### config.mk
export PLATFORM = asap7
export DESIGN_NAME = decoder_2x4_strobe
export DESIGN_NICKNAME = d
export VERILOG_FILES = /design/src/rtl/decoder_2x4_strobe.sv
export SDC_FILE = /design/constraint.sdc
export NUM_CORES = 1
export LEC_CHECK = 0
export BUFFER_PORTS_ARGS = -buffer_cell BUFx4_ASAP7_75t_R
export CAP_MARGIN = 20
export CORE_MARGIN = 0.5
export CORE_UTILIZATION = 56
export CORNER = TC
export CTS_CLUSTER_DIAMETER = 15
export DETAILED_ROUTE_END_ITERATION = 8
export PLACE_DENSITY = 0.84
export SLEW_MARGIN = 10
export SYNTH_ARGS = -nofsm -noshare
export SYNTH_HDL_FRONTEND = slang
export SYNTH_SLANG_ARGS = --single-unit
### constraint.sdc
# times in ps, capacitances in fF
create_clock -name clk -period 590 [get_ports clk]
set_input_delay 59 -clock clk [delete_from_list [all_inputs] [get_ports clk]]
set_output_delay 59 -clock clk [all_outputs]
set_load 10 [all_outputs]
### src/rtl/decoder_2x4_strobe.sv
`default_nettype none
// ============================================================================
// Module      : decoder_2x4_strobe
// Description : 2-to-4 decoder that turns each accepted code into a timed
//               strobe on one of four output lines, followed by a guard gap.
// Revision    : 1.0  initial release
// ============================================================================
module decoder_2x4_strobe #(
    parameter int PULSE_LEN = 4,
    parameter int GAP_LEN   = 1
) (
    input  logic clk,
    input  logic rst,
    input  logic a0,
    input  logic a1,
    input  logic in_valid,
    output logic in_ready,
    output logic d0,
    output logic d1,
    output logic d2,
    output logic d3,
    output logic busy,
    output logic done
);

    typedef enum logic [1:0] {
        S_IDLE  = 2'd0,
        S_PULSE = 2'd1,
        S_GAP   = 2'd2
    } state_t;

    // Counters hold "cycles remaining minus one", so zero marks the last cycle.
    localparam logic [7:0] c_pulse_load = 8'(PULSE_LEN - 1);
    localparam logic [7:0] c_gap_load   = (GAP_LEN == 0) ? 8'd0 : 8'(GAP_LEN - 1);
    localparam logic       c_short      = (PULSE_LEN == 1);
    localparam logic       c_no_gap     = (GAP_LEN == 0);

    state_t      r_state;
    logic [7:0]  r_cnt;
    logic [1:0]  r_code;
    logic [3:0]  r_d;
    logic        r_done;
    logic [1:0]  w_code;

    assign w_code = {a1, a0};

    function automatic logic [3:0] one_hot(input logic [1:0] code);
        logic [3:0] v;
        v = 4'b0000;
        v[code] = 1'b1;
        return v;
    endfunction

    always_ff @(posedge clk or posedge rst) begin
        if (rst) begin
            r_state <= S_IDLE;
            r_cnt   <= 8'd0;
            r_code  <= 2'd0;
            r_d     <= 4'b0000;
            r_done  <= 1'b0;
        end else begin
            r_done <= 1'b0;
            case (r_state)
                S_IDLE: begin
                    r_d <= 4'b0000;
                    if (in_valid) begin
                        r_code  <= w_code;
                        r_d     <= one_hot(w_code);
                        r_cnt   <= c_pulse_load;
                        r_done  <= c_short;
                        r_state <= S_PULSE;
                    end
                end
                S_PULSE: begin
                    if (r_cnt == 8'd0) begin
                        r_d <= 4'b0000;
                        if (c_no_gap) begin
                            r_cnt   <= 8'd0;
                            r_state <= S_IDLE;
                        end else begin
                            r_cnt   <= c_gap_load;
                            r_state <= S_GAP;
                        end
                    end else begin
                        // Line is re-derived from the captured code, never from the live inputs.
                        r_d    <= one_hot(r_code);
                        r_cnt  <= r_cnt - 8'd1;
                        r_done <= (r_cnt == 8'd1);
                    end
                end
                S_GAP: begin
                    r_d <= 4'b0000;
                    if (r_cnt == 8'd0) begin
                        r_state <= S_IDLE;
                    end else begin
                        r_cnt <= r_cnt - 8'd1;
                    end
                end
                default: begin
                    r_d     <= 4'b0000;
                    r_cnt   <= 8'd0;
                    r_state <= S_IDLE;
                end
            endcase
        end
    end

    assign in_ready = (r_state == S_IDLE);
    assign busy     = (r_state != S_IDLE);
    assign done     = r_done;
    assign d0       = r_d[0];
    assign d1       = r_d[1];
    assign d2       = r_d[2];
    assign d3       = r_d[3];

endmodule
`default_nettype wire
; Word-level counts from Yosys, hierarchy flattened
; Cells that the tools add are included.
[totals]
reg_bits = 17
input_bits = 5
[classes]
add_sub_neg = 1
n_lt_le_gt_ge = 4
eq_ne = 7
muxes = 17
n_reduce_logical = 8
[op_table]
columns = operator, count
row1 = $mux W8, 3
row2 = $pmux W8 S3, 1
row3 = $eq A8 B1 Y1 const B, 1
row4 = $logic_not A8 Y1, 1
row5 = $mux W4, 2
row6 = $ne A2 B2 Y1 const B, 4
row7 = $pmux W4 S2, 1
row8 = $sub A8 B1 Y8 const B, 1
row9 = $lt A2 B3 Y1 const B, 2
row10 = $mux W2, 3
row11 = $pmux W2 S3, 1
row12 = $demux W1 S2, 2
row13 = $ge A2 B1 Y1 const B, 2
row14 = $mux W1, 4
row15 = $reduce_and A2 Y1, 2
row16 = $reduce_and A3 Y1, 1
row17 = $eq A2 B1 Y1 const B, 1
row18 = $eq A2 B2 Y1 const B, 1
row19 = $logic_and A1 B1 Y1, 2
row20 = $logic_not A2 Y1, 1
row21 = $reduce_bool A2 Y1, 1

; Longest topological paths before layout
; Gate-level depths: netlist of run 1.
[logic_depth]
depth_word = 6
depth_mapped = 5
mapped_depth_nobuf = 4

; Worst setup path before layout of run 1
; Ideal clock, no wire load.
[synth_timing]
kind = reg2out
from = reg r_state[0]
to = out busy
arrival_ps = 189.8
required_time_ps = 531.0
slack_ps = 341.2
path_stages_with_launch = 4
path_cell_list = DFFASRHQNx1 BUFx2 AND2x2 INVx1
[synth_via]
elab_chain_len = 1
[synth_lines]
columns = element, line
row1 = from (decl), 38  ; state_t r_state;
row2 = from (signal assigned), 56  ; r_state <= S_IDLE;
row3 = from (signal assigned), 71  ; r_state <= S_PULSE;
row4 = from (signal assigned), 79  ; r_state <= S_IDLE;
row5 = $reduce_bool A2 Y1, 109  ; assign busy = (r_state != S_IDLE);
row6 = to (decl), 22  ; output logic busy,
; Every way passes these cells.

; Worst setup path in the final report of run 1
; Same ends and word-level chain as after synthesis.

==> summary.md, run 1 <==
| Metric | Value |
|---|---|
| Die Ht | `between 5 and 6 um` |
| Setup CP Type | `flop to primary output` |
| Outcome | `complete, no violations` |
| Hold-fix buffers, CTS | `0` |
| R2r worst-path depth | `4` |
| Drt first-iter violations | `21` |
| Global Route M3 Usage | `19.9%` |
| Tightest hold margin | `between 40 and 50 ps` |
| Min-Delay Path Class | `primary input to flop` |
| DRT Pass-1 Iters | `3` |
| Worst Path Max Fanout | `10` |
| Critical Path Start Type | `flop` |
| Final GP Congestion | `between 0.4 and 0.5` |
| Post-DP HPWL | `170 um` |
| Die area | `around 35 sq um` |
| Cells after DPL | `about 160` |
| Seq cells post-synth | `17` |
| Clock Skews | `between 3 and 4 ps` |
| Register area | `between 6 and 7 sq um` |
| Final Hold Vio Count | `0` |
| Skew-Pair Late Insertion Delay | `between 40 and 50 ps` |
| Data required, critical path | `between 500 and 600 ps` |
| Crit. End Element | `primary output` |
| Setup-failing EPs final | `0` |
| Hold Path Depth | `2` |
| IO Pins | `12` |
| Total grt overflow | `0` |
| Routed vias/inst | `around 6.0` |
| Synth cell types | `24` |
| ANT cells | `0` |
| Total GRT Usage | `roughly 9%` |
| Mean routed wirelength per cell | `around 1.4 um` |
| Final Util | `between 70% and 80%` |
| Core Footprint | `roughly 24 sq um` |
| Pin count of the biggest net entering global routing | `18` |
| Peak supply drop | `about 5.2 mV` |
| Syn Area/Cell | `0.142 sq um` |
| Grt M4 use | `approximately 1.3%` |
| Die Span X | `between 5 and 6 um` |
| CTS sink cnt | `17` |
| H-tree depth | `1` |
| Clock-pin slew on the worst setup and hold paths | `between 20 and 30 ps` |
| Post-CTS setup buffers | `0` |
| Synth Cell Area | `around 14 sq um` |
| Yosys warns | `1` |
| F_max | `approximately 3500 MHz` |
| M2 Track Usage GR | `approximately a fifth` |
| Final min period | `about 290 ps` |
| I/O Buffers | `11` |
| Initial core utilization | `between 50% and 60%` |
| Vias in the first global route | `approximately 950` |
| Clock Path Buffers | `2` |
| Row cnt | `18` |
| DR vias | `972` |
| Setup TNS | `0 ps` |
| Gr busiest metal | `M3` |
| Final nets | `roughly 130` |
| Number of fill cells | `~130` |
| Root buf cell | `BUFx2` |
| Leakage power | `0.0101 uW` |
| Post_cts resized | `0` |
| Register area share after synthesis | `a little under half` |
| Non-filler cells, final | `161` |
| CTS tree | `built` |
| Max-slew headroom | `55.7%` |
| First-pass GRT wire length | `approximately 400 um` |
| Worst-Margin Slew | `142 ps` |
| Layout cell share with drive strength beyond 1 | `between 20% and 30%` |
| Post-route antenna net violation count | `0` |
| Pwr Density | `around 13000 nW/um^2` |
| Area of the multi-input gates | `about 6.2 sq um` |
| DRC viols | `0` |
| Synth Instances | `slightly below 100` |
| Tcrit/Tclk final | `49.1%` |
| Drt total wl | `~220 um` |
| RSZ-0062 raised after global routing | `no` |
| Area grow syn2layout | `20.4%` |
| Total CTS buffers | `3` |
| Critical path arrival | `roughly 230 ps` |
| Max_cap viols | `0` |
| Max-slew violations | `0` |
## worst max-delay path, cell delays in order (launching register included)
cell and delay (ps):
DFFASRHQNx1 97, AND2x2 45, INVx1 10, BUFx4 34
## layout make-up
| cell class | instances | share of cell area (%) |
|---|---|---|
| tap | 36 | 6.35 |
| inverter | 16 | 4.23 |
| tie | 17 | 4.50 |
| multi-input combinational | 60 | 37.4 |
| clock buffer | 4 | 1.76 |
| sequential | 17 | 39.0 |
| timing repair buffer | 11 | 6.79 |
## path summary, 6_finish.rpt
kind	from	to	slack, ps
hold / removal	a1	r_d[2]	41
setup reg to reg	r_state[0]	r_cnt[1]	343
setup / recovery	r_state[0]	busy	301
max in group asynchronous	rst	r_cnt[0]	510
hold reg to reg	r_cnt[7]	r_cnt[7]	57
min in group asynchronous	rst	r_d[0]	51
## stage by stage
stage                     instance area (sq um)  setup WS, ps  total power [uW]
after global routing                       16.5           291               217
after floorplan                            14.4           341               178
after detailed placement                   16.2           346               193
after CTS                                  16.5           300               210
final                                      16.5           301               210
after global placement                     16.2           348               191
## synth_stat cells
| cell type | number | area, sq um |
|---|---|---|
| OA211x2 | 1 | 0.117 |
| TIEHIx1 | 1 | 0.0437 |
| AND5x1 | 1 | 0.117 |
| NAND3x1 | 1 | 0.160 |
| DFFASRHQNx1 | 17 | 6.44 |
| AND4x1 | 2 | 0.204 |
| BUFx6f | 2 | 0.292 |
| AO221x1 | 1 | 0.146 |
| OAI21x1 | 2 | 0.233 |
| INVx1 | 16 | 0.700 |
| AND3x1 | 6 | 0.525 |
| AND4x2 | 1 | 0.117 |
| BUFx2 | 1 | 0.0729 |
| NAND2x2 | 1 | 0.146 |
| OR3x1 | 1 | 0.0875 |
| AOI21x1 | 8 | 0.933 |
| OA21x2 | 4 | 0.408 |
| AO21x1 | 8 | 0.700 |
| OR2x2 | 1 | 0.0875 |
| NAND2x1 | 5 | 0.437 |
| NOR2x1 | 4 | 0.350 |
| AO32x1 | 7 | 0.816 |
| XNOR2x2 | 1 | 0.160 |
| AND2x2 | 5 | 0.437 |
## cells in the final DEF, fill, tap and decap left out
| cell | netlist | routed |
|---|---|---|
| AND2x2 | 5 | 5 |
| AND3x1 | 6 | 6 |
| AND4x1 | 2 | 2 |
| AND4x2 | 1 | 1 |
| AND5x1 | 1 | 1 |
| AO21x1 | 8 | 8 |
| AO221x1 | 1 | 1 |
| AO32x1 | 7 | 7 |
| AOI21x1 | 8 | 8 |
| BUFx2 | 1 | 4 |
| BUFx4 | 0 | 11 |
| DFFASRHQNx1 | 17 | 17 |
| INVx1 | 16 | 16 |
| NAND2x1 | 5 | 5 |
| NAND2x2 | 1 | 1 |
| NAND3x1 | 1 | 1 |
| NOR2x1 | 4 | 4 |
| OA211x2 | 1 | 1 |
| OA21x2 | 4 | 4 |
| OAI21x1 | 2 | 2 |
| OR2x2 | 1 | 1 |
| OR3x1 | 1 | 1 |
| TIEHIx1 | 1 | 17 |
| XNOR2x2 | 1 | 1 |
## kinds of logic after synthesis
logic type / after synthesis / share of synthesized area [%]
AOI/OAI and AO/OA: 31 / 24.4
xor gates and xnor gates: 1 / 1.17
buffers and inverters: 19 / 7.75
DFF: 17 / 46.9
other: 1 / 0.318
and+or+nand+nor: 28 / 19.4
## sequential cells by signal (all words and copies together), names as in the netlist
register	flops
r_cnt	8
r_d	4
done	1
r_code	2
r_state	2
## per-layer routing
metal | share of wire [%] | wire length (um)
M5 | 2.7 | 6
M3 | 55 | 123
M2 | 34 | 76
M7 | 0 | 0
M6 | 0 | 0
M4 | 6.8 | 15
## power breakdown
part / switching (uW) / internal [uW] / leakage [uW]
Clock: 10.0 / 6.91 / 0.000273
Combinational: 71.0 / 52.6 / 0.00707
Sequential: 18.7 / 50.2 / 0.00278
No activity file was read; power rests on OpenSTA's default activity.
==> run 2, diff against run 1 <==
- CORE_UTILIZATION: 56 -> 51
- PLACE_DENSITY: 0.84 -> 0.81
- clock period: 590 -> 230 ps (I/O delays scaled with it)
==> run 2 against run 1 <==
Compared with the run above:
- clock-buffer cell count is the same
- non-clock buffer count grew 14
- core utilization shrank 0.69 points
- largest cell class unchanged
==> summary.md, run 2 (same netlist as run 1, synthesis figures left out) <==
| Metric | Value |
|---|---|
| Worst Path Max Fanout | `4 (-6)` |
| Clock Skews | `4.59 ps (+1.05 ps)` |
| Clock-pin slew on the worst setup and hold paths | `31 ps (+2 ps)` |
| Worst-Margin Slew | `144 ps (+1.96 ps)` |
| Clock Path Buffers | `2 (unchanged)` |
| F_max | `4370 MHz` |
| Vias in the first global route | `995 (+5.0%)` |
| Leading cell types in the layout, fill and taps excluded | `17 x DFFASRHQNx1, 17 x TIEHIx1, 16 x INVx1, 11 x BUFx3, 10 x BUFx4` |
| Fin area | `18.2 sq um (+10%)` |
| CTS sink cnt | `17 (unchanged)` |
| Final min period | `around 230 ps` |
| Critical Path Start Type | `flop` |
| Tightest hold margin | `2.88 ps (-38.3 ps)` |
| Biggest register | `r_cnt` |
| Skew-Pair Late Insertion Delay | `46 ps (+2 ps)` |
| Final GP Congestion | `0.551 (+16%)` |
| Die area | `38.3 sq um (+8.1%)` |
| Die Ht | `6.19 um (+4.0%)` |
| Setup TNS | `0 ps (unchanged)` |
| Top Registers | `r_cnt x8, r_d x4` |
| Area grow syn2layout | `32.8%` |
| Critical path arrival | `255 ps (+25 ps)` |
| Min-Delay Path Class | `primary input to flop` |
| Place WS | `7.53 ps (-339 ps)` |
| Post-route antenna net violation count | `0 (unchanged)` |
| Max reg flops | `8 (unchanged)` |
| Routed vias/inst | `6.24 (+3.3%)` |
| Root buf cell | `BUFx2` |
| Total GRT Usage | `9.50% (+0.42 points)` |
| Tcrit/Tclk final | `99.5%` |
| Drt first-iter violations | `9 (-57%)` |
| Max-slew headroom | `55.1% (-0.61 points)` |
| DR vias | `1104 (+14%)` |
| IO Pins | `12 (unchanged)` |
| Setup ws final | `1.07 ps (-300 ps)` |
| RSZ-0062 raised after global routing | `yes` |
| First-pass GRT wire length | `425 um (+6.8%)` |
| DRC viols | `0 (unchanged)` |
| Die Span X | `6.19 um (+4.0%)` |
| Total grt overflow | `0 (unchanged)` |
| Post-DP Area | `17.2 sq um (+5.9%)` |
| Pwr Density | `34200 nW/um^2 (+170%)` |
| Outcome | `complete, no violations` |
| Max_cap viols | `0 (unchanged)` |
| H-tree depth | `1 (unchanged)` |
| Crit. End Element | `flop` |
| Total CTS buffers | `3 (unchanged)` |
| DRT Pass-1 Iters | `2 (-1)` |
| CTS tree | `built` |
| Number of fill cells | `122 (-3.2%)` |
| Core Footprint | `26.3 sq um (+11%)` |
| ANT cells | `0 (unchanged)` |
| Setup-failing EPs final | `0 (unchanged)` |
| Max-slew violations | `0 (unchanged)` |
| Layout cell share with drive strength beyond 1 | `31.7% (+8.5 points)` |
| Initial core utilization | `52.2% (-6.0 points)` |
| Row cnt | `19 (+1)` |
| Final Hold Vio Count | `0 (unchanged)` |
| Data required, critical path | `256 ps (-275 ps)` |
| Setup CP Type | `flop to flop` |
| I/O Buffers | `11 (unchanged)` |
| Post-DP HPWL | `188 um (+10%)` |
| Mean routed wirelength per cell | `1.51 um (+9.8%)` |
| Leakage power | `0.0128 uW (+26%)` |
| Peak supply drop | `13.5 mV (+160%)` |
| Final nets | `145 (+11%)` |
| Pin count of the biggest net entering global routing | `18 (unchanged)` |
| Drt total wl | `268 um (+21%)` |
[run 2: final timing paths]
kind,depth (start not counted),startpoint,end,slack (ps)
max in group asynchronous,2,rst,r_cnt[5],187
max reg2reg,5,r_state[0],r_cnt[1],1
min,2,a1,r_d[2],3
min reg2reg,1,r_cnt[7],r_cnt[7],55
max,5,r_state[0],r_cnt[1],1
min in group asynchronous,2,rst,r_d[1],13
[run 2: per-layer routing]
metal | GRT usage [%] | routed length [um]
M7 | 0 | 0
M6 | 0 | 0
M5 | 3.02 | 5
M4 | 2.11 | 25
M3 | 20.5 | 145
M2 | 20.8 | 91
[run 2: power breakdown]
| group | internal [uW] | leakage (uW) | total [uW] | switching (uW) |
|---|---|---|---|---|
| clock network | 31.6 | 0.000512 | 59.4 | 27.8 |
| registers | 129 | 0.00278 | 159 | 30.1 |
| logic | 187 | 0.00951 | 407 | 220 |
| total | 347 | 0.0128 | 625 | 278 |
[run 2: timing repair]
item,in CTS,in global routing
setup buffers,4,1
pin swaps,0,2
hold buffers,0,0
gates resized for setup,1,3
endpoints found under the setup margin,2,3
cloned,0,0
[run 2: worst max-delay path, stage by stage, from the launching register on]
cell and delay, ps:
DFFASRHQNx1 69, BUFx3 23, XNOR2x2 39, AO21x2 33, OA211x2 36, OAI21x1 9
[run 2: through the flow]
stage,util [%],power [uW],cells
final,69.3,625,177
after global routing,69.3,641,177
after CTS,68.8,613,176
after detailed placement,65.4,534,168
after global placement,65.4,528,168
after floorplan,-,460,113
[run 2: cell type report]
| class | count | area, sq um | share of cell area, % |
|---|---|---|---|
| clock buffers | 4 | 0.423 | 2.32 |
| flip-flops and latches | 17 | 6.44 | 35.3 |
| inverters | 16 | 0.700 | 3.84 |
| tie cells | 17 | 0.744 | 4.08 |
| multi-input cells | 60 | 6.25 | 34.3 |
| repair buffers | 25 | 2.57 | 14.1 |
| well taps | 38 | 1.11 | 6.08 |
==> run 3, diff against run 2 <==
- CORE_UTILIZATION: 51 -> 54
- CTS_BUF_LIST: not set -> BUFx4_ASAP7_75t_R BUFx8_ASAP7_75t_R
- HOLD_SLACK_MARGIN: not set -> 6.0
- PLACE_DENSITY: 0.81 -> 0.85
- SETUP_SLACK_MARGIN: not set -> 10.0
==> run 3 against run 2 <==
Compared with the run above:
- critical path depth unchanged
- final cell count increased by 2.3%
- routed wire length increased by 10%
- sequential share of layout area decreased by 1.1 points
- register-to-register slack improved by 9 ps
- non-clock buffer count increased by 6
- via count increased by 5.1%
- maximum frequency increased by 4.0%
- die area decreased by 4.7%
- combinational power increased by 7.6%
- critical endpoint is now r_cnt[2]
- highest routed layer unchanged
==> summary.md, run 3 (same netlist as run 1, synthesis figures left out) <==
| Metric | Value |
|---|---|
| Outcome | `complete, no violations` |
| Skew-Pair Late Insertion Delay | `50 ps (+5 ps)` |
| CP max-delay cell | `DFFASRHQNx1` |
| Leading cell types in the layout, fill and taps excluded | `17 x DFFASRHQNx1, 17 x TIEHIx1, 15 x INVx1, 15 x BUFx3, 13 x BUFx4` |
| Sw power | `288 uW (+3.7%)` |
| Clock Skews | `2.02 ps (-2.57 ps)` |
| Drt first-iter violations | `21 (+12)` |
| Min-Delay Path Class | `primary input to async pin` |
| Biggest register | `r_cnt` |
| Crit. End Element | `flop` |
| Post-DP HPWL | `198 um (+5.7%)` |
| DR vias | `1160 (+5.1%)` |
| H-tree depth | `1 (unchanged)` |
| Worst Path Max Fanout | `8 (+4)` |
| Critical path's most frequent cell | `AO32x1` |
| Clock-pin slew on the worst setup and hold paths | `20 ps (-11 ps)` |
| Worst stage delay on the critical path | `60 ps (-9 ps)` |
| CTS tree | `built` |
| Critical path arrival | `266 ps (+11 ps)` |
| RSZ-0062 raised after global routing | `yes` |
| Sw frac | `44.4% (-0.060 points)` |
| First-pass GRT wire length | `474 um (+12%)` |
| Top Registers | `r_cnt x8, r_d x4` |
| Worst-Margin Slew | `143 ps (-1.06 ps)` |
| Total grt overflow | `0 (unchanged)` |
| IO Pins | `12 (unchanged)` |
| Critical Path Start Type | `flop` |
| I/O Buffers | `11 (unchanged)` |
| Die Span X | `6.04 um (-2.4%)` |
| Peak supply drop | `13.3 mV (-1.4%)` |
| FF-to-FF Start | `r_cnt[0]` |
| Fin area | `18.8 sq um (+3.1%)` |
| CTS sink cnt | `17 (unchanged)` |
| Mean routed wirelength per cell | `1.64 um (+8.0%)` |
| Total GRT Usage | `10.9% (+1.4 points)` |
| Final Hold Vio Count | `0 (unchanged)` |
| Data required, critical path | `276 ps (+20 ps)` |
| Die Ht | `6.04 um (-2.4%)` |
| Final GP Congestion | `0.559 (+1.5%)` |
| Core Footprint | `24.1 sq um (-8.3%)` |
| Gate power share | `67.5% (+2.4 points)` |
| Pwr Density | `34500 nW/um^2 (+0.67%)` |
| Total CTS buffers | `3 (unchanged)` |
| Final Util | `77.9% (+8.6 points)` |
| Setup-failing EPs final | `0 (unchanged)` |
| Tcrit/Tclk final | `95.7% (-3.8 points)` |
| Crit-path cells | `BUFx6f -> AND4x2 -> NAND2x2 -> AO32x1 -> AO32x1` |
| Max reg flops | `8 (unchanged)` |
| Initial core utilization | `56.9% (+4.7 points)` |
| Vias in the first global route | `1008 (+1.3%)` |
| Row cnt | `18 (-1)` |
| Int Pwr | `360 uW (+3.9%)` |
| Area grow syn2layout | `36.9%` |
| Leakage power | `0.0136 uW (+6.4%)` |
| DRC viols | `0 (unchanged)` |
| Layout cell share with drive strength beyond 1 | `37.2% (+5.6 points)` |
| Number of fill cells | `123 (+0.82%)` |
| Final nets | `151 (+4.1%)` |
| Max-slew violations | `0 (unchanged)` |
| Max_cap viols | `0 (unchanged)` |
| Routed vias/inst | `6.41 (+2.8%)` |
| Clock Path Buffers | `2 (unchanged)` |
| Crit. Startpoint | `r_cnt[0]` |
| Max-slew headroom | `55.4% (+0.33 points)` |
| DRT Pass-1 Iters | `2 (unchanged)` |
| F_max | `4540 MHz (+4.0%)` |
| Register share of total power | `23.5% (-1.9 points)` |
| Pin count of the biggest net entering global routing | `18 (unchanged)` |
| Post-route antenna net violation count | `0 (unchanged)` |
| Root buf cell | `BUFx4` |
| Clock network power share | `9.0% (-0.5 points)` |
| Post-DP Area | `17.2 sq um (+0.25%)` |
| Setup CP Type | `flop to flop` |
| Drt total wl | `296 um (+10%)` |
| Setup TNS | `0 ps (unchanged)` |
| Final min period | `220 ps (-8.71 ps)` |
| Die area | `36.5 sq um (-4.7%)` |
| ANT cells | `0 (unchanged)` |
## run 3: cell count changes in the layout (fill, tap and decap cells not counted), sizes merged
| cell | delta |
|---|---|
| BUF | +6 |
## run 3: power groups by stage
stage                     Clock, uW  Sequential (uW)  Combinational (uW)
after floorplan                   0              157                 308
after global placement            0              153                 379
after detailed placement          0              155                 387
after CTS                      58.1              152                 414
after global routing           60.4              154                 452
final                          58.0              152                 438
## run 3: worst paths after layout
path	end	slack, ps	depth (start not counted)
worst min-delay path	done	10	2
max in group asynchronous	r_cnt[5]	192	2
worst max register to register	r_cnt[2]	10	5
min in group clk	r_code[0]	15	3
worst max-delay path	r_cnt[2]	10	5
worst min register to register	r_cnt[7]	56	1
## run 3: what timing repair did
item / CTS / global route
hold buffers: 2 / 0
setup buffers: 5 / 3
gates resized for setup: 4 / 6
cloned: 0 / 0
pin swaps: 1 / 4
endpoints found under the setup margin: 3 / 13
hold endpoints to repair: 4 / 0
## run 3: routing by layer
metal / vias to the layer above / wire [um] / share of wire [%] / global-route usage, %
M1: 414 / - / - / -
M4: 14 / 32 / 11 / 2.51
M5: 0 / 11 / 3.7 / 4.93
M6: 0 / 0 / 0 / 0
M3: 101 / 161 / 54 / 22.2
M7: - / 0 / 0 / 0
M2: 631 / 90 / 30 / 24.3
## run 3: worst max-delay path, delay by kind of cell, from the launching register on
family	cells	cell delay [ps]
buf+inv	1	21
simple gates	2	70
flops	1	60
compound gates	2	63
## run 3: final cells by class
class	count	area, sq um	area share, %
Tie cell	17	0.744	3.95
Clock buffer	4	0.408	2.17
Multi-Input combinational cell	60	6.40	34.0
Sequential cell	17	6.44	34.3
Timing Repair Buffer	31	3.05	16.2
Tap cell	36	1.05	5.58
Inverter	16	0.714	3.80
## run 3: metrics by stage
| stage | hold slack (ps) | setup WS (ps) | power (uW) | cells |
|---|---|---|---|---|
| final | 10.2 | 9.78 | 648 | 181 |
| after global routing | 12.5 | 4.02 | 667 | 181 |
| after CTS | 11.3 | 9.06 | 624 | 178 |
| after detailed placement | 56.7 | 8.09 | 542 | 167 |
| after global placement | 56.6 | 10.1 | 532 | 167 |
| after floorplan | 29.6 | 12.2 | 465 | 113 |
